Note: the PDK is modified. The flow below ran on ASAP7 with modified .lib files, in which the cells' delays, pin capacitances and power were randomly rescaled. The results are therefore not those of the original ASAP7. The other PDK files (.lef, .gds, wire RC) are unchanged.

<file path="config.mk">
export PLATFORM = asap7
export DESIGN_NAME = vga_timing_gen
export DESIGN_NICKNAME = d
export VERILOG_FILES = /design/src/rtl/vga_timing_gen.sv
export SDC_FILE = /design/constraint.sdc
export NUM_CORES = 1
export LEC_CHECK = 0
export BUFFER_PORTS_ARGS = -buffer_cell BUFx2_ASAP7_75t_R
export CAP_MARGIN = 10
export CORE_AREA = 1.2 1.2 8.3 8.5
export CORNER = TC
export CTS_BUF_LIST = BUFx8_ASAP7_75t_R
export CTS_CLUSTER_DIAMETER = 50
export CTS_CLUSTER_SIZE = 20
export DETAILED_ROUTE_END_ITERATION = 6
export DIE_AREA = 0 0 9.5 9.7
export PLACE_DENSITY = 0.81
export SKIP_LAST_GASP = 1
export SLEW_MARGIN = 10
export SYNTH_ARGS = -nofsm -noshare
export SYNTH_HDL_FRONTEND = slang
export SYNTH_SLANG_ARGS = --single-unit
export TC_NLDM_LIB_FILES = /design/modified/asap7sc7p5t_AO_RVT_TT_nldm_211120.lib /design/modified/asap7sc7p5t_INVBUF_RVT_TT_nldm_220122.lib /design/modified/asap7sc7p5t_OA_RVT_TT_nldm_211120.lib /design/modified/asap7sc7p5t_SIMPLE_RVT_TT_nldm_211120.lib /design/modified/asap7sc7p5t_SEQ_RVT_TT_nldm_220123.lib
</file>
<file path="constraint.sdc">
# times in ps, capacitances in fF
create_clock -name clk -period 630 [get_ports clk]
set_input_delay 94.5 -clock clk [delete_from_list [all_inputs] [get_ports clk]]
set_output_delay 94.5 -clock clk [all_outputs]
set_load 2 [all_outputs]
</file>
<file path="src/rtl/vga_timing_gen.sv">
// vga_timing_gen: raster timing for the monitor tester.
// Free-running pixel counters drive registered hsync/vsync, the active-video
// flag, the pixel coordinates and two one-clock strobes. All outputs come
// straight from flops that load on the same edge, so they have no skew
// between them.
// Optional feature: define VGA_CLK_DIV_EN so that a pixel tick happens once
// every CLK_DIV clocks. When it is undefined, every clock is a tick.
module vga_timing_gen #(
    parameter int unsigned H_ACTIVE = 640,
    parameter int unsigned H_FP     = 16,
    parameter int unsigned H_SYNC   = 96,
    parameter int unsigned H_BP     = 48,
    parameter int unsigned V_ACTIVE = 480,
    parameter int unsigned V_FP     = 10,
    parameter int unsigned V_SYNC   = 2,
    parameter int unsigned V_BP     = 33,
    parameter bit          SYNC_POL = 1'b0,
    parameter int unsigned CLK_DIV  = 2
) (
    input  logic       clk,
    input  logic       rst_n,
    output logic       hsync,
    output logic       vsync,
    output logic       canDisplayImage,
    output logic [9:0] x,
    output logic [9:0] y,
    output logic       pix_valid,
    output logic       frame_start
);

    localparam int unsigned H_TOTAL = H_ACTIVE + H_FP + H_SYNC + H_BP;
    localparam int unsigned V_TOTAL = V_ACTIVE + V_FP + V_SYNC + V_BP;

    // 11-bit copies of the region boundaries. A boundary can equal 1024,
    // which does not fit in the 10-bit counters.
    localparam logic [10:0] H_ACT_L = 11'(H_ACTIVE);
    localparam logic [10:0] H_SS_L  = 11'(H_ACTIVE + H_FP);
    localparam logic [10:0] H_SE_L  = 11'(H_ACTIVE + H_FP + H_SYNC);
    localparam logic [10:0] V_ACT_L = 11'(V_ACTIVE);
    localparam logic [10:0] V_SS_L  = 11'(V_ACTIVE + V_FP);
    localparam logic [10:0] V_SE_L  = 11'(V_ACTIVE + V_FP + V_SYNC);
    localparam logic [9:0]  H_LAST  = 10'(H_TOTAL - 1);
    localparam logic [9:0]  V_LAST  = 10'(V_TOTAL - 1);

    // Refuse to build a mode that the 10-bit counters cannot hold.
    generate
        if (H_TOTAL > 1024 || H_TOTAL == 0) begin : g_h_total_bad
            $error("vga_timing_gen: H_TOTAL must be in 1..1024");
        end
        if (V_TOTAL > 1024 || V_TOTAL == 0) begin : g_v_total_bad
            $error("vga_timing_gen: V_TOTAL must be in 1..1024");
        end
        if (CLK_DIV == 0) begin : g_clk_div_bad
            $error("vga_timing_gen: CLK_DIV must be at least 1");
        end
    endgenerate

    logic tick;

`ifdef VGA_CLK_DIV_EN
    localparam int unsigned         DIV_W    = (CLK_DIV > 1) ? $clog2(CLK_DIV) : 1;
    localparam logic [DIV_W-1:0]    DIV_LAST = DIV_W'(CLK_DIV - 1);

    logic [DIV_W-1:0] div_q, div_d;

    assign tick = (div_q == DIV_LAST);

    // Divider: count 0..CLK_DIV-1, then restart on the tick edge.
    always_comb begin
        div_d = div_q + DIV_W'(1);
        if (tick) begin
            div_d = '0;
        end
    end

    // Divider register.
    always_ff @(posedge clk or negedge rst_n) begin
        if (!rst_n) begin
            div_q <= '0;
        end else begin
            div_q <= div_d;
        end
    end
`else
    assign tick = 1'b1;
`endif

    logic [9:0] hn_q, hn_d;
    logic [9:0] vn_q, vn_d;
    logic [9:0] x_q, x_d;
    logic [9:0] y_q, y_d;
    logic       de_q, de_d;
    logic       hs_q, hs_d;
    logic       vs_q, vs_d;
    logic       pv_q, pv_d;
    logic       fs_q, fs_d;

    logic       in_hsync;
    logic       in_vsync;

    assign in_hsync = ({1'b0, hn_q} >= H_SS_L) && ({1'b0, hn_q} < H_SE_L);
    assign in_vsync = ({1'b0, vn_q} >= V_SS_L) && ({1'b0, vn_q} < V_SE_L);

    // On a tick, present the pixel the counters point at, then step the counters.
    always_comb begin
        hn_d = hn_q;
        vn_d = vn_q;
        x_d  = x_q;
        y_d  = y_q;
        de_d = de_q;
        hs_d = hs_q;
        vs_d = vs_q;
        pv_d = tick;
        fs_d = 1'b0;
        if (tick) begin
            x_d  = hn_q;
            y_d  = vn_q;
            de_d = ({1'b0, hn_q} < H_ACT_L) && ({1'b0, vn_q} < V_ACT_L);
            hs_d = in_hsync ? SYNC_POL : ~SYNC_POL;
            vs_d = in_vsync ? SYNC_POL : ~SYNC_POL;
            fs_d = (hn_q == '0) && (vn_q == '0);
            if (hn_q == H_LAST) begin
                hn_d = '0;
                vn_d = (vn_q == V_LAST) ? '0 : vn_q + 10'd1;
            end else begin
                hn_d = hn_q + 10'd1;
            end
        end
    end

    // Counter and output registers. Reset leaves both syncs deasserted.
    always_ff @(posedge clk or negedge rst_n) begin
        if (!rst_n) begin
            hn_q <= '0;
            vn_q <= '0;
            x_q  <= '0;
            y_q  <= '0;
            de_q <= 1'b0;
            hs_q <= ~SYNC_POL;
            vs_q <= ~SYNC_POL;
            pv_q <= 1'b0;
            fs_q <= 1'b0;
        end else begin
            hn_q <= hn_d;
            vn_q <= vn_d;
            x_q  <= x_d;
            y_q  <= y_d;
            de_q <= de_d;
            hs_q <= hs_d;
            vs_q <= vs_d;
            pv_q <= pv_d;
            fs_q <= fs_d;
        end
    end

    assign hsync           = hs_q;
    assign vsync           = vs_q;
    assign canDisplayImage = de_q;
    assign x               = x_q;
    assign y               = y_q;
    assign pix_valid       = pv_q;
    assign frame_start     = fs_q;

endmodule

</file>
<file path="asap7_excerpts/config.mk">
# Excerpt of asap7/config.mk
# A value set with ?= is a default, which the design's own settings replace.
export DONT_USE_CELLS          = *x1p*_ASAP7* *xp*_ASAP7*
export DONT_USE_CELLS          += SDF* ICG*
export IO_PLACER_H             ?= M4
export IO_PLACER_V             ?= M5
export PLACE_DENSITY ?= 0.60
export MIN_ROUTING_LAYER       ?= M2
export MIN_CLK_ROUTING_LAYER   ?= M4
export MAX_ROUTING_LAYER       ?= M7
</file>
<file path="asap7_excerpts/tech.lef">
# Excerpt of asap7/lef/asap7_tech_1x_201209.lef
LAYER M1
  TYPE ROUTING ;
  DIRECTION VERTICAL ;
  PITCH 0.036 ;
  WIDTH 0.018 ;
END M1
LAYER M2
  TYPE ROUTING ;
  DIRECTION HORIZONTAL ;
  WIDTH 0.018 ;
  PITCH 0.045 0.036 ;
END M2
LAYER M3
  TYPE ROUTING ;
  DIRECTION VERTICAL ;
  PITCH 0.036 ;
  WIDTH 0.018 ;
END M3
LAYER M4
  TYPE ROUTING ;
  DIRECTION HORIZONTAL ;
  PITCH 0.048 ;
  WIDTH 0.024 ;
END M4
LAYER M5
  TYPE ROUTING ;
  DIRECTION VERTICAL ;
  PITCH 0.048 ;
  WIDTH 0.024 ;
END M5
LAYER M6
  TYPE ROUTING ;
  DIRECTION HORIZONTAL ;
  PITCH 0.064 ;
  WIDTH 0.032 ;
END M6
LAYER M7
  TYPE ROUTING ;
  DIRECTION VERTICAL ;
  PITCH 0.064 ;
  WIDTH 0.032 ;
  TYPE ROUTING ;
  DIRECTION VERTICAL ;
END M7
# Excerpt of asap7/lef/asap7sc7p5t_28_R_1x_220121a.lef
SITE asap7sc7p5t
  CLASS CORE ;
  SIZE 0.054 BY 0.270 ;
END asap7sc7p5t
</file>
<file path="asap7_excerpts/setRC.tcl">
# Excerpt of asap7/setRC.tcl
# Resistance in kohm and capacitance in fF, per um of wire. Final timing uses extracted values instead.
set_layer_rc -layer M2 -resistance 4.62311E-02 -capacitance 1.84542E-01
set_layer_rc -layer M3 -resistance 3.63251E-02 -capacitance 1.53955E-01
set_layer_rc -layer M4 -resistance 2.03083E-02 -capacitance 1.89434E-01
set_layer_rc -layer M5 -resistance 1.93005E-02 -capacitance 1.71593E-01
set_layer_rc -layer M6 -resistance 1.18619E-02 -capacitance 1.76146E-01
set_layer_rc -layer M7 -resistance 1.25311E-02 -capacitance 1.47030E-01
set_wire_rc -signal -resistance 3.23151E-02 -capacitance 1.73323E-01
set_wire_rc -clock -resistance 5.13971E-02 -capacitance 1.44549E-01
</file>
<file path="asap7_excerpts/modified/cells.lib">
/* modified .lib (not the original values) */
/* Excerpt of the modified library that the flow read. Cells: for some kinds of gate, the type with
   the most instances after synthesis of run 1. It also covers part of the worst setup path after
   synthesis of run 1. Some of that path's arcs have their delay table, with only the index points
   near the path's slews and loads. Of an arc's conditions, only those that set its delay on the
   path are kept. The other tables are samples, cut to their first index points. Units and nominal
   conditions, the same in each file, are given once. Everything else is left out. */
/* /design/modified/asap7sc7p5t_AO_RVT_TT_nldm_211120.lib (modified) */
library (asap7sc7p5t_AO_RVT_TT_nldm_211120) {
  delay_model : table_lookup;
  capacitive_load_unit (1,ff);
  leakage_power_unit : "1pW";
  time_unit : "1ps";
  voltage_unit : "1V";
  nom_voltage : 0.7;
  lu_table_template (delay_template_7x7_x1) {
    variable_1 : input_net_transition;
    variable_2 : total_output_net_capacitance;
  }
  cell (AO21x1_ASAP7_75t_R) {
    area : 0.08748;
    leakage_power () {
      value : 129.826;
    }
    pin (Y) {
      direction : output;
      function : "(A1 * A2) + (B)";
      timing () {
        related_pin : "A1";
        timing_sense : positive_unate;
        timing_type : combinational;
        cell_rise (delay_template_7x7_x1) {
          index_1 ("5, 10");
          index_2 ("0.72, 1.44");
          values ( \
            "15.6505, 18.7223", \
            "16.6904, 19.7607" \
          );
        }
      }
    }
    pin (A1) {
      direction : input;
      capacitance : 0.711712;
    }
    pin (A2) {
      direction : input;
      capacitance : 0.729626;
    }
    pin (B) {
      direction : input;
      capacitance : 0.730543;
    }
  }
}
/* /design/modified/asap7sc7p5t_INVBUF_RVT_TT_nldm_220122.lib (modified) */
library (asap7sc7p5t_INVBUF_RVT_TT_nldm_211120) {
  lu_table_template (delay_template_7x7_x1) {
    variable_1 : input_net_transition;
    variable_2 : total_output_net_capacitance;
  }
  power_lut_template (power_template_7x7_x1) {
    variable_1 : input_transition_time;
    variable_2 : total_output_net_capacitance;
  }
  cell (BUFx2_ASAP7_75t_R) {
    area : 0.0729;
    leakage_power () {
      value : 148.704;
    }
    pin (Y) {
      direction : output;
      function : "A";
    }
    pin (A) {
      direction : input;
      capacitance : 0.59305;
    }
  }
  cell (BUFx6f_ASAP7_75t_R) {
    area : 0.1458;
    pin (Y) {
      direction : output;
      function : "A";
      timing () {
        related_pin : "A";
        timing_sense : positive_unate;
        timing_type : combinational;
        cell_fall (delay_template_7x7_x1) {
          index_1 ("20, 40");
          index_2 ("5.76, 11.52");
          values ( \
            "27.7051, 32.1511", \
            "34.9307, 39.5312" \
          );
        }
      }
    }
    pin (A) {
      direction : input;
      capacitance : 1.33519;
    }
  }
  cell (INVx1_ASAP7_75t_R) {
    area : 0.04374;
    leakage_power () {
      value : 36.8343;
    }
    pin (Y) {
      direction : output;
      function : "!A";
      timing () {
        related_pin : "A";
        timing_sense : negative_unate;
        timing_type : combinational;
        cell_rise (delay_template_7x7_x1) {
          index_1 ("5, 10");
          index_2 ("0.72, 1.44");
          values ( \
            "11.0514, 15.746", \
            "13.919, 18.5854" \
          );
        }
      }
      internal_power () {
        related_pin : "A";
        rise_power (power_template_7x7_x1) {
          index_1 ("5, 10");
          index_2 ("0.72, 1.44");
          values ( \
            "0.0838874, 0.0860823", \
            "0.0802035, 0.0822742" \
          );
        }
      }
    }
    pin (A) {
      direction : input;
      capacitance : 0.632327;
    }
  }
}
/* /design/modified/asap7sc7p5t_OA_RVT_TT_nldm_211120.lib (modified) */
library (asap7sc7p5t_OA_RVT_TT_nldm_211120) {
  lu_table_template (delay_template_7x7_x1) {
    variable_1 : input_net_transition;
    variable_2 : total_output_net_capacitance;
  }
  cell (OAI21x1_ASAP7_75t_R) {
    area : 0.11664;
    leakage_power () {
      value : 180.71;
    }
    pin (Y) {
      direction : output;
      function : "(!A1 * !A2) + (!B)";
      timing () {
        related_pin : "A1";
        timing_sense : negative_unate;
        timing_type : combinational;
        cell_rise (delay_template_7x7_x1) {
          index_1 ("5, 10");
          index_2 ("0.72, 1.44, 2.88");
          values ( \
            "16.3239, 20.8266, 29.7628", \
            "18.7208, 23.2687, 32.2612" \
          );
        }
      }
    }
    pin (A1) {
      direction : input;
      capacitance : 1.25701;
    }
    pin (A2) {
      direction : input;
      capacitance : 1.07632;
    }
    pin (B) {
      direction : input;
      capacitance : 1.41328;
    }
  }
}
/* /design/modified/asap7sc7p5t_SIMPLE_RVT_TT_nldm_211120.lib (modified) */
library (asap7sc7p5t_SIMPLE_RVT_TT_nldm_211120) {
  lu_table_template (delay_template_7x7_x1) {
    variable_1 : input_net_transition;
    variable_2 : total_output_net_capacitance;
  }
  power_lut_template (power_template_7x7_x1) {
    variable_1 : input_transition_time;
    variable_2 : total_output_net_capacitance;
  }
  cell (AND3x1_ASAP7_75t_R) {
    area : 0.08748;
    leakage_power () {
      value : 85.646;
    }
    pin (Y) {
      direction : output;
      function : "(A * B * C)";
      timing () {
        related_pin : "A";
        timing_sense : positive_unate;
        timing_type : combinational;
        cell_rise (delay_template_7x7_x1) {
          index_1 ("5, 10, 20");
          index_2 ("0.72, 1.44");
          values ( \
            "22.5603, 26.4562", \
            "23.895, 27.8396", \
            "26.8471, 30.6782" \
          );
        }
      }
    }
    pin (A) {
      direction : input;
      capacitance : 0.772579;
    }
    pin (B) {
      direction : input;
      capacitance : 0.72445;
    }
    pin (C) {
      direction : input;
      capacitance : 0.7235;
    }
  }
  cell (NAND2x1_ASAP7_75t_R) {
    area : 0.08748;
    leakage_power () {
      value : 55.6537;
    }
    pin (Y) {
      direction : output;
      function : "(!A) + (!B)";
      timing () {
        related_pin : "A";
        timing_sense : negative_unate;
        timing_type : combinational;
        cell_rise (delay_template_7x7_x1) {
          index_1 ("5, 10, 20");
          index_2 ("0.72, 1.44, 2.88");
          values ( \
            "14.7355, 18.9446, 27.1544", \
            "17.1713, 21.5187, 29.701", \
            "22.366, 26.6314, 34.9151" \
          );
        }
      }
    }
    pin (A) {
      direction : input;
      capacitance : 1.0694;
    }
    pin (B) {
      direction : input;
      capacitance : 1.06956;
    }
  }
  cell (NOR3x1_ASAP7_75t_R) {
    area : 0.16038;
    leakage_power () {
      value : 84.3174;
    }
    pin (Y) {
      direction : output;
      function : "(!A * !B * !C)";
      timing () {
        related_pin : "A";
        timing_sense : negative_unate;
        timing_type : combinational;
        cell_rise (delay_template_7x7_x1) {
          index_1 ("5, 10, 20");
          index_2 ("0.72, 1.44, 2.88");
          values ( \
            "13.4701, 17.8621, 26.3934", \
            "15.4498, 19.9636, 28.4316", \
            "18.9731, 24.164, 32.6681" \
          );
        }
      }
    }
    pin (A) {
      direction : input;
      capacitance : 1.59217;
    }
    pin (B) {
      direction : input;
      capacitance : 1.54663;
    }
    pin (C) {
      direction : input;
      capacitance : 1.49459;
    }
  }
  cell (OR3x1_ASAP7_75t_R) {
    area : 0.08748;
    leakage_power () {
      value : 96.8108;
    }
    pin (Y) {
      direction : output;
      function : "(A) + (B) + (C)";
    }
    pin (A) {
      direction : input;
      capacitance : 0.881348;
    }
    pin (B) {
      direction : input;
      capacitance : 0.824062;
    }
    pin (C) {
      direction : input;
      capacitance : 0.824489;
    }
  }
  cell (OR4x1_ASAP7_75t_R) {
    area : 0.10206;
    pin (Y) {
      direction : output;
      function : "(A) + (B) + (C) + (D)";
      timing () {
        related_pin : "C";
        timing_sense : positive_unate;
        timing_type : combinational;
        cell_fall (delay_template_7x7_x1) {
          index_1 ("5, 10, 20");
          index_2 ("0.72, 1.44");
          values ( \
            "55.7583, 62.0573", \
            "57.3843, 63.6938", \
            "60.5177, 66.8509" \
          );
        }
      }
      timing () {
        related_pin : "D";
        timing_sense : positive_unate;
        timing_type : combinational;
        cell_fall (delay_template_7x7_x1) {
          index_1 ("20, 40, 80");
          index_2 ("0.72, 1.44");
          values ( \
            "61.301, 67.6236", \
            "66.5899, 72.894", \
            "74.1802, 80.6814" \
          );
        }
      }
    }
    pin (A) {
      direction : input;
      capacitance : 0.888301;
    }
    pin (B) {
      direction : input;
      capacitance : 0.822264;
    }
    pin (C) {
      direction : input;
      capacitance : 0.816188;
    }
    pin (D) {
      direction : input;
      capacitance : 0.845176;
    }
  }
  cell (OR5x1_ASAP7_75t_R) {
    area : 0.11664;
    pin (Y) {
      direction : output;
      function : "(A) + (B) + (C) + (D) + (E)";
      timing () {
        related_pin : "E";
        timing_sense : positive_unate;
        timing_type : combinational;
        cell_fall (delay_template_7x7_x1) {
          index_1 ("40, 80");
          index_2 ("0.72, 1.44, 2.88");
          values ( \
            "80.0504, 87.0871, 98.3549", \
            "87.5635, 94.7304, 106.156" \
          );
        }
      }
    }
    pin (A) {
      direction : input;
      capacitance : 0.769825;
    }
    pin (B) {
      direction : input;
      capacitance : 0.699804;
    }
    pin (C) {
      direction : input;
      capacitance : 0.697329;
    }
    pin (D) {
      direction : input;
      capacitance : 0.698268;
    }
    pin (E) {
      direction : input;
      capacitance : 0.753857;
    }
  }
  cell (TIEHIx1_ASAP7_75t_R) {
    area : 0.04374;
    leakage_power () {
      value : 0.745308;
    }
    pin (H) {
      direction : output;
      function : "1";
    }
  }
  cell (XNOR2x2_ASAP7_75t_R) {
    area : 0.16038;
    leakage_power () {
      value : 227.076;
    }
    pin (Y) {
      direction : output;
      function : "(A * B) + (!A * !B)";
      timing () {
        related_pin : "B";
        timing_sense : negative_unate;
        timing_type : combinational;
        when : "!A";
        cell_rise (delay_template_7x7_x1) {
          index_1 ("20, 40, 80");
          index_2 ("1.44, 2.88");
          values ( \
            "54.3189, 59.8055", \
            "62.5305, 68.0122", \
            "73.8801, 79.3741" \
          );
        }
      }
      internal_power () {
        related_pin : "B";
        when : "!A";
        rise_power (power_template_7x7_x1) {
          index_1 ("5, 10");
          index_2 ("1.44, 2.88, 5.76");
          values ( \
            "0.284021, 0.288567, 0.293034", \
            "0.281725, 0.286082, 0.290386" \
          );
        }
      }
    }
    pin (A) {
      direction : input;
      capacitance : 1.25472;
    }
    pin (B) {
      direction : input;
      capacitance : 1.21305;
    }
  }
}
/* /design/modified/asap7sc7p5t_SEQ_RVT_TT_nldm_220123.lib (modified) */
library (asap7sc7p5t_SEQ_RVT_TT_nldm_220123) {
  lu_table_template (delay_template_7x7) {
    variable_1 : input_net_transition;
    variable_2 : total_output_net_capacitance;
  }
  power_lut_template (passive_power_template_7x1) {
    variable_1 : input_transition_time;
  }
  cell (DFFASRHQNx1_ASAP7_75t_R) {
    area : 0.37908;
    leakage_power () {
      value : 328.953;
    }
    pin (QN) {
      direction : output;
      function : "IQN";
      timing () {
        related_pin : "CLK";
        timing_sense : non_unate;
        timing_type : rising_edge;
        cell_fall (delay_template_7x7) {
          index_1 ("5, 10");
          index_2 ("5.76, 11.52, 23.04");
          values ( \
            "93.5485, 118.622, 163.603", \
            "95.5544, 120.633, 165.61" \
          );
        }
      }
    }
    pin (CLK) {
      direction : input;
      capacitance : 0.671204;
      internal_power () {
        when : "(!D * !RESETN * !SETN * !QN)";
        rise_power (passive_power_template_7x1) {
          index_1 ("5, 10");
          values ( \
            "0.272354, 0.26939" \
          );
        }
      }
    }
    pin (D) {
      direction : input;
      capacitance : 0.814435;
    }
    pin (RESETN) {
      direction : input;
      capacitance : 1.0727;
    }
    pin (SETN) {
      direction : input;
      capacitance : 1.5652;
    }
    ff (IQN,IQNN) {
      clear : "!SETN";
      clocked_on : "CLK";
      next_state : "!D";
      preset : "!RESETN";
    }
  }
}
</file>
Results with the modified .lib:
# == After elaboration in Yosys (flattened, before gate mapping) ==
# Index checks and enable logic that the tools add are counted.
# word_totals
elab_cells,29
reg_bits,45
# classes
n_reduce_logical,6
n_addsub,2
n_eq_ne,2
order_cmp,6
n_mux,4
# ops
operator,n
$add A10 B1 Y10 const B,2
$eq A10 B10 Y1 const B,2
$logic_not A10 Y1,2
$lt A10 B10 Y1 const B,2
$lt A10 B9 Y1 const B,2
$mux W10,2
$ge A10 B10 Y1 const B,1
$ge A10 B9 Y1 const B,1
$logic_and A1 B1 Y1,4
$mux W1,2

# == Longest topological paths before layout ==
# Gate-level depths: netlist of run 1.
# depth
word_depth,3
mapped_depth,6

# == Least setup slack after synthesis of run 1 ==
# No wires, ideal clock.
# synth_path
path_type,register to register
startpoint,register hn_q[0]
endpoint,register vn_q[8]
arrival_ps,414.4
n_path_buf,1
slack_ps,185.2
required_time_ps,599.6
path_stages_with_launch,6
path_cell_list,DFFASRHQNx1 > OR5x1 > OR4x1 > BUFx6f > OR4x1 > XNOR2x2
# synth_via
elab_chain_cells,1
# synth_rtl
element,line_no,rtl
from (decl),88,"logic [9:0] hn_q, hn_d;"
from (signal assigned),144,hn_q <= hn_d;
$eq A10 B10 Y1,122,if (hn_q == H_LAST) begin
to (signal assigned),145,vn_q <= vn_d;
to (decl),89,"logic [9:0] vn_q, vn_d;"
# No other way between the ends.
# A chain may end at the register's enable or synchronous reset.

# == Worst setup path after layout of run 1 ==
# layout_path
startpoint,register hn_q[0]
endpoint,register vn_q[9]
# Same word-level chain as after synthesis.

# == Use of the excerpt's cells after synthesis of run 1 ==
# synth_cell_usage
lib_cell,n,total_area_um2
INVx1,46,2.012
DFFASRHQNx1,45,17.059
OR3x1,11,0.962
AND3x1,9,0.787
XNOR2x2,7,1.123
OR4x1,5,0.510
AO21x1,5,0.437
OAI21x1,4,0.467
BUFx2,4,0.292
OR5x1,3,0.350
NAND2x1,3,0.262
NOR3x1,1,0.160
BUFx6f,1,0.146
TIEHIx1,1,0.044
types not in the excerpt (12),22,2.245
total,167,26.856

# == Slew, load and delay along the worst setup path after synthesis of run 1 ==
# No wires, ideal clock.
# synth_launch
path_type,register to register
launch_clk_at_ps,0.0
# synth_path_arcs
lib_cell,arc,edges,input_slew_ps,load_cap_fF,cell_delay_ps,t_out_ps
DFFASRHQNx1,CLK -> QN,rise -> fall,0.0,5.81,91.8,91.8
OR5x1,E -> Y,fall -> fall,65.8,2.29,98.7,190.5
OR4x1,D -> Y,fall -> fall,43.3,1.34,72.6,263.1
BUFx6f,A -> Y,fall -> fall,28.9,9.13,33.6,296.7
OR4x1,C -> Y,fall -> fall,18.3,1.08,63.1,359.8
XNOR2x2,B -> Y,fall -> rise,26.4,0.81,54.5,414.4
# synth_capture
arrival_ps,414.4
required_time_ps,599.6
slack_ps,185.2

Results with the modified .lib:
==> flow_metrics.py, run 1 <==
metrics = {
    "outcome": {
        "outcome": "finished, final reports clean",
    },
    "power_and_ir_drop": {
        "ir_worst_vdd_v": 0.00104,
        "powerDensity_nw_per_um2": 3420,
        "swShare_pct": 38.3,
        "combPwrFrac_pct": 4.7,
        "clockPowerShare_pct": 49.2,
        "p_leak_nw": 23.4,
        "p_switching_w": 0.0000430,
        "seqPwrFrac_pct": 46.1,
        "internal_power_w": 0.0000692,
    },
    "run": {
        "maxCapViolCount": 0,
    },
    "clock_tree": {
        "cts_setup_buffers": 0,
        "path_clk_slew_ps": 25,
        "cts.sinks": 45,
        "cts_tree": "done",
        "root_buffer": "BUFx8",
        "cts_resized": 0,
        "hold_buffers": 0,
        "cts_buffer_depth": 2,
        "cts_max_level": 2,
        "cts_made_buffers": 5,
        "insertion_delay_ps": 62,
    },
    "place": {
        "port_buffers": 26,
        "pre_cts_slack_ps": 126,
        "place_congestion": 0.474,
        "place_area_um2": 31.7,
        "dp_hpwl_um": 301,
    },
    "floorplanning": {
        "rows": 26,
        "initial_core_util_pct": 54.5,
        "io_pins": 27,
        "die-area_um2": 92.2,
        "fp.dieH_um": 9.70,
        "core_area_um2": 49.3,
        "die_w_um": 9.50,
    },
    "routing": {
        "drc": 0,
        "antenna_left": 0,
        "routed_wl_um": 390,
        "wire_per_inst_um": 1.34,
        "dr.pass1.iters": 2,
        "drtIter0Drc": 26,
        "via_per_inst": 5.35,
        "vias": 1563,
    },
    "cells_and_area": {
        "area_growth_pct": 22.4,
        "fin_area_um2": 32.9,
        "nNetsFinal": 241,
        "final_cell_mix": "46 x INVx1, 46 x TIEHIx1, 45 x DFFASRHQNx1",
        "num_antenna_cells": 0,
        "drive_gt1_share_pct": 23.3,
    },
    "worst_setup_path": {
        "crit_required_ps": 685,
        "worst_path_max_delay_cell": "OR4x1",
        "timing.rr.end": "vn_q[9]",
        "slowest_delay_ps": 126,
        "startpoint_type": "flop",
        "arrival_ps": 563,
        "endpoint_kind": "flop",
        "reg2reg_slack_ps": 122,
        "crit_family": "simple AND/OR/NAND/NOR gates",
        "rr_worst_depth": 4,
        "cp_num_buf_inv": 0,
        "rr_startpoint": "hn_q[0]",
        "critPathMaxFanout": 10,
        "cp-endpoint": "vn_q[9]",
        "crit_chain": "OR5x1, OR4x1, OR5x1, OA21x2",
        "cp_common_cell": "OR5x1",
        "crit_type": "flop to flop",
        "critPathLaunch": "hn_q[0]",
        "crit_cells": 4,
    },
    "yosys": {
        "yosys-top-cells-area": "DFFASRHQNx1 64%, INVx1 7.5%, XNOR2x2 4.2%, OR3x1 3.6%, AND3x1 2.9%",
        "seq_area_frac_synth_pct": 63.5,
        "synth-warning-count": 1,
        "synth_top_area_share_pct": 63.5,
        "post_synth_num_cell_types": 26,
        "synth_seq_cells": 45,
        "syn_inst": 167,
        "syn_area_um2": 26.9,
        "avgSynthCellArea_um2": 0.161,
        "yosys.area.top_type": "DFFASRHQNx1",
    },
    "global_route": {
        "overflow": 0,
        "grt_pass1_vias": 1410,
        "grt_max_degree": 33,
        "grt_pass1_wl_um": 653,
        "track_usage_pct": 5.55,
    },
    "sta": {
        "maxSlewHeadroom_pct": 30.7,
        "finalSetupViolCount": 0,
        "fin_setup_tns_ps": 0,
        "fin_crit_sh_pct": 80.7,
        "finClkSkew_ps": 3.98,
        "finalWorstSetupSlack_ps": 122,
        "rsz0062_at_grt": "false",
        "drv_slew": 0,
        "tightest_slew_ps": 222,
        "finalCriticalPeriod_ps": 508,
        "hold_viol_final": 0,
        "fmax_ghz": 1.97,
    },
    "worst_hold_path": {
        "hp-class": "primary input to asynchronous set/reset pin",
    },
}
## metal layers
layer / up-vias / GRT usage (%) / part of all wire (%) / wire length (um)
M7: - / 0 / 0 / 0
M6: 0 / 0 / 0 / 0
M5: 0 / 2.67 / 4.4 / 17
M4: 17 / 2.19 / 11 / 42
M3: 102 / 10.2 / 50 / 194
M2: 836 / 12.3 / 35 / 135
M1: 608 / - / - / -
## state kept, by name, indices dropped and copies added (netlist names)
register	flops
hn_q	10
vn_q	10
x	10
y	10
canDisplayImage	1
frame_start	1
hsync	1
pix_valid	1
vsync	1
## cell type report
| type | instances | area, um^2 |
|---|---|---|
| Inverter | 47 | 2.07 |
| Multi-Input combinational cell | 67 | 7.07 |
| Sequential cell | 45 | 17.1 |
| Tap cell | 52 | 1.52 |
| Clock inverter | 3 | 0.277 |
| Clock buffer | 5 | 0.875 |
| Tie cell | 46 | 2.01 |
| Fill cell | 253 | 16.4 |
| Timing Repair Buffer | 27 | 1.98 |
## power groups by stage
stage                     registers (W)    logic, W  clock network, W
after detailed placement      0.0000535  0.00000523                 0
after CTS                     0.0000518  0.00000523         0.0000555
final                         0.0000517  0.00000531         0.0000552
after global routing          0.0000517  0.00000574         0.0000580
after floorplan               0.0000535  0.00000283                 0
after global placement        0.0000535  0.00000523                 0
## logic make-up after synthesis
logic type,Yosys count,share of synthesized area (%)
compound gates,12,4.51
xor+xnor,9,5.43
other cells,1,0.163
flops,45,63.5
simple gates,46,16.4
buf+inv,54,9.99
## worst min path at each step
stage                 start       to  slack [ps]
finish                rst_n     x[3]          70
global route          rst_n     x[3]          73
CTS                   rst_n     x[3]          71
detailed placement  hn_q[0]  hn_q[0]          86
global placement    hn_q[0]  hn_q[0]          82
floorplan             rst_n    hsync          64
## metrics by stage
| stage | util, % | instances | hold WS (ps) | power (W) |
|---|---|---|---|---|
| finish | 66.7 | 292 | 69.6 | 0.000112 |
| global placement | 64.3 | 284 | 82.5 | 0.0000587 |
| global route | 66.7 | 292 | 72.9 | 0.000116 |
| CTS | 66.7 | 292 | 70.9 | 0.000113 |
| detailed placement | 64.3 | 284 | 86.5 | 0.0000587 |
| floorplan | - | 212 | 63.6 | 0.0000563 |
## cells in the mapped netlist
cell         count
OAI21x1          4
XOR2x2           1
OR4x2            1
AND2x2           4
XNOR2x1          1
AO21x1           5
OR5x1            3
BUFx2            4
OR4x1            5
OR5x2            1
AND3x1           9
NOR2x1           1
OR2x2            3
DFFASRHQNx1     45
NOR3x1           1
BUFx3            2
TIEHIx1          1
XNOR2x2          7
INVx1           46
INVx2            1
OA21x2           3
AND4x1           3
NAND2x1          3
BUFx6f           1
AND5x1           1
OR3x1           11
Power figures use the tool's default switching activity.
==> run 2, diff against run 1 <==
clock period = 530 ps   (was 630 ps; I/O delays follow)
Results with the modified .lib:
==> flow_metrics.py, run 2 (synthesis gave the netlist of run 1 again) <==
metrics = {
    "clock_tree": {
        "cts_made_buffers": 5,
        "insertion_delay_ps": 60,
        "cts_resized": 0,
        "cts_setup_buffers": 0,
        "cts.sinks": 45,
        "path_clk_slew_ps": 22,
        "cts_buffer_depth": 2,
        "root_buffer": "BUFx8",
        "cts_max_level": 2,
        "cts_tree": "done",
        "hold_buffers": 0,
    },
    "routing": {
        "antenna_left": 0,
        "dr.pass1.iters": 3,
        "drtIter0Drc": 19,
        "wire_per_inst_um": 1.32,
        "drc": 0,
        "via_per_inst": 5.45,
        "vias": 1609,
        "routed_wl_um": 389,
    },
    "floorplanning": {
        "io_pins": 27,
        "die-area_um2": 92.2,
        "initial_core_util_pct": 54.5,
        "core_area_um2": 49.3,
        "die_w_um": 9.50,
        "rows": 26,
        "fp.dieH_um": 9.70,
    },
    "sta": {
        "finalCriticalPeriod_ps": 473,
        "fmax_ghz": 2.11,
        "hold_viol_final": 0,
        "drv_slew": 0,
        "maxSlewHeadroom_pct": 27.5,
        "finalSetupViolCount": 0,
        "fin_setup_tns_ps": 0,
        "finClkSkew_ps": 4.26,
        "rsz0062_at_grt": "false",
        "tightest_slew_ps": 232,
        "finalWorstSetupSlack_ps": 57.0,
        "fin_crit_sh_pct": 89.2,
    },
    "place": {
        "place_area_um2": 32.0,
        "dp_hpwl_um": 303,
        "port_buffers": 26,
        "pre_cts_slack_ps": 62.1,
        "place_congestion": 0.477,
    },
    "worst_setup_path": {
        "critPathLaunch": "hn_q[2]",
        "crit_chain": "OR5x1, OR4x1, OR5x1, OA21x2",
        "crit_type": "flop to flop",
        "arrival_ps": 525,
        "critPathMaxFanout": 8,
        "rr_worst_depth": 4,
        "worst_path_max_delay_cell": "OR4x1",
        "reg2reg_slack_ps": 57,
        "startpoint_type": "flop",
        "crit_required_ps": 582,
        "endpoint_kind": "flop",
        "slowest_delay_ps": 114,
        "rr_startpoint": "hn_q[2]",
        "cp_common_cell": "OR5x1",
    },
    "cells_and_area": {
        "area_growth_pct": 22.8,
        "nNetsFinal": 244,
        "regArea_um2": 17.1,
        "fin_area_um2": 33.0,
        "multi_input_area_um2": 7.07,
        "final_common_cell": "INVx1",
        "drive_gt1_share_pct": 23.0,
        "final_cell_mix": "49 x INVx1, 46 x TIEHIx1, 45 x DFFASRHQNx1",
        "postLayoutCoreUtil_pct": 66.9,
        "fill_cells": 262,
        "num_antenna_cells": 0,
    },
    "power_and_ir_drop": {
        "seqPwrFrac_pct": 48.7,
        "swShare_pct": 36.1,
        "ir_worst_vdd_v": 0.00104,
        "p_switching_w": 0.0000456,
        "clockPowerShare_pct": 46.3,
        "internal_power_w": 0.0000809,
        "p_leak_nw": 23.9,
        "powerDensity_nw_per_um2": 3840,
        "combPwrFrac_pct": 5.0,
    },
    "global_route": {
        "grt_pass1_wl_um": 640,
        "grt_pass1_vias": 1456,
        "grt_max_degree": 34,
        "overflow": 0,
        "track_usage_pct": 5.37,
    },
    "run": {
        "maxCapViolCount": 0,
    },
    "worst_hold_path": {
        "hp-class": "primary input to asynchronous set/reset pin",
    },
    "outcome": {
        "outcome": "finished, final reports clean",
    },
}
-- run 2: cell types whose count changed in the layout (fill, tap and decap cells not counted), sizes merged --
cell,previous run,this run
BUF,32,35
-- run 2: per-stage QoR --
stage,hold WS (ps),total power (W),cells
6_report,60.8,0.000127,295
5_1_grt,63.0,0.000130,295
4_1_cts,60.4,0.000126,295
3_5_place_dp,87.8,0.0000698,287
3_3_place_gp,88.5,0.0000698,287
2_1_floorplan,48.6,0.0000669,212
-- run 2: worst max-delay path: cells and delay by family, from the launching register on --
kind / cells / cell delay [ps]
and+or+nand+nor: 3 / 325
AOI/OAI and AO/OA: 1 / 48
DFF: 1 / 92
-- run 2: routing by layer --
layer  vias up  GRT usage, %  wire length (um)
M2         873          11.5               134
M5           0          2.18                14
M1         614             -                 -
M4          22          1.97                42
M7           -             0                 0
M6           0             0                 0
M3         100          10.6               197
-- run 2: layout make-up --
| class | count | area share (%) |
|---|---|---|
| clock buffers | 5 | 2.65 |
| well taps | 52 | 4.60 |
| clock inverters | 3 | 0.398 |
| inverters | 47 | 6.28 |
| tie cells | 46 | 6.10 |
| flip-flops and latches | 45 | 51.7 |
| repair buffers | 30 | 6.81 |
| multi-input cells | 67 | 21.4 |
-- run 2: path summary, 6_finish.rpt --
check,endpoint
worst min-delay path,x[1]
worst min register to register,canDisplayImage
worst max-delay path,vn_q[9]
max in group asynchronous,hn_q[5]
worst max register to register,vn_q[9]
min in group clk,canDisplayImage
-- run 2: power by group through the flow --
stage / clock (W) / sequential [W] / combinational, W
final: 0.0000586 / 0.0000616 / 0.00000634
after global routing: 0.0000620 / 0.0000615 / 0.00000682
after CTS: 0.0000586 / 0.0000616 / 0.00000622
after detailed placement: 0 / 0.0000636 / 0.00000622
after global placement: 0 / 0.0000636 / 0.00000619
after floorplan: 0 / 0.0000636 / 0.00000336
==> run 3, diff against run 2 <==
CORE_AREA = 1.2 1.2 9.4 9.6   (was 1.2 1.2 8.3 8.5)
DIE_AREA = 0 0 10.6 10.8   (was 0 0 9.5 9.7)
PLACE_DENSITY = 0.65   (was 0.81)
Results with the modified .lib:
==> flow_metrics.py, run 3 (synthesis gave the netlist of run 1 again) <==
metrics = {
    "cells_and_area": {
        "area_growth_pct": 23.9,
        "fill_cells": 352,
        "final_cell_mix": "47 x INVx1, 46 x TIEHIx1, 45 x DFFASRHQNx1",
        "final_common_cell": "INVx1",
        "num_antenna_cells": 0,
        "multi_input_area_um2": 7.07,
        "drive_gt1_share_pct": 23.9,
        "nNetsFinal": 244,
        "regArea_um2": 17.1,
    },
    "clock_tree": {
        "cts.sinks": 45,
        "root_buffer": "BUFx8",
        "path_clk_slew_ps": 23,
        "cts_max_level": 2,
        "cts_buffer_depth": 2,
        "cts_resized": 0,
        "hold_buffers": 0,
        "cts_made_buffers": 5,
        "cts_tree": "done",
        "cts_setup_buffers": 0,
        "insertion_delay_ps": 60,
    },
    "power_and_ir_drop": {
        "powerDensity_nw_per_um2": 3890,
        "p_leak_nw": 24.0,
        "ir_worst_vdd_v": 0.00150,
    },
    "global_route": {
        "track_usage_pct": 4.48,
        "grt_pass1_wl_um": 649,
        "overflow": 0,
        "grt_max_degree": 33,
        "grt_pass1_vias": 1441,
    },
    "floorplanning": {
        "rows": 30,
        "io_pins": 27,
        "die-area_um2": 114,
        "fp.dieH_um": 10.8,
        "core_area_um2": 66.0,
        "initial_core_util_pct": 40.7,
        "die_w_um": 10.6,
    },
    "worst_setup_path": {
        "crit_type": "flop to flop",
        "worst_path_max_delay_cell": "OR4x1",
        "arrival_ps": 529,
        "critPathMaxFanout": 8,
        "slowest_delay_ps": 116,
        "crit_chain": "OR5x1, OR4x1, OR5x1, OA21x2",
        "cp_common_cell": "OR5x1",
        "crit_required_ps": 583,
        "startpoint_type": "flop",
        "endpoint_kind": "flop",
    },
    "run": {
        "maxCapViolCount": 0,
    },
    "routing": {
        "wire_per_inst_um": 1.28,
        "drc": 0,
        "antenna_left": 0,
        "routed_wl_um": 387,
        "dr.pass1.iters": 2,
        "drtIter0Drc": 24,
        "vias": 1538,
        "via_per_inst": 5.08,
    },
    "place": {
        "dp_hpwl_um": 304,
        "place_congestion": 0.516,
        "port_buffers": 26,
    },
    "worst_hold_path": {
        "hp-class": "primary input to asynchronous set/reset pin",
    },
    "sta": {
        "hold_viol_final": 0,
        "finalSetupViolCount": 0,
        "finalCriticalPeriod_ps": 476,
        "drv_slew": 0,
        "tightest_slew_ps": 231,
        "fin_crit_sh_pct": 89.9,
        "finClkSkew_ps": 3.56,
        "rsz0062_at_grt": "false",
        "fmax_ghz": 2.10,
        "maxSlewHeadroom_pct": 27.7,
        "holdWs_ps": 56.3,
        "fin_setup_tns_ps": 0,
    },
    "outcome": {
        "outcome": "finished, final reports clean",
    },
}
==> run 3: cell count changes in the layout (fill, tap and decap cells not counted) <==
cell / change
INVx1: -2
INVx2: +1
INVx5: +1
==> run 3: final timing paths <==
path,slack (ps),to,from,cells after the start
worst max-delay path,54,vn_q[9],hn_q[2],4
worst min-delay path,56,vn_q[4],rst_n,1
worst max register to register,54,vn_q[9],hn_q[2],4
worst min register to register,90,hn_q[0],hn_q[0],1
max in group asynchronous,351,hn_q[9],rst_n,2
min in group clk,90,hn_q[0],hn_q[0],1
==> run 3: layer usage <==
layer  part of all wire [%]  GRT usage (%)  wire (um)
M2                       38           9.61        147
M3                       49           8.70        189
M4                      8.3           1.74         32
M5                      4.4           2.02         17
M6                        0              0          0
M7                        0              0          0
==> run 3: critical path, delay by kind of cell, from the launching register on <==
kind,cells,cell delay (ps)
flip-flops,1,93
AND/OR/NAND/NOR,3,327
AO/OA/AOI/OAI,1,48
==> run 3: final cells by class <==
cell class,count,share of cell area (%)
clock buffers,5,2.63
tie cells,46,6.04
clock inverters,3,0.613
multi-input cells,67,21.2
well taps,60,5.26
inverters,47,6.22
flip-flops and latches,45,51.2
repair buffers,30,6.75
==> run 3: power breakdown <==
part | switching (W) | internal, W
clock network | 0.0000419 | 0.0000198
registers | 0.0000000299 | 0.0000615
logic | 0.00000607 | 0.000000212
==> run 3: through the flow <==
step / instances / util, % / power (W) / setup slack [ps] / cell area (um^2)
6_report: 303 / 50.4 / 0.000130 / 53.6 / 33.3
5_1_grt: 303 / 50.4 / 0.000134 / 44.9 / 33.3
4_1_cts: 303 / 50.4 / 0.000130 / 55.6 / 33.3
3_5_place_dp: 295 / 48.8 / 0.0000698 / 61.5 / 32.2
3_3_place_gp: 295 / 48.8 / 0.0000698 / 64.2 / 32.2
2_1_floorplan: 212 / - / 0.0000669 / 85.2 / 28.8
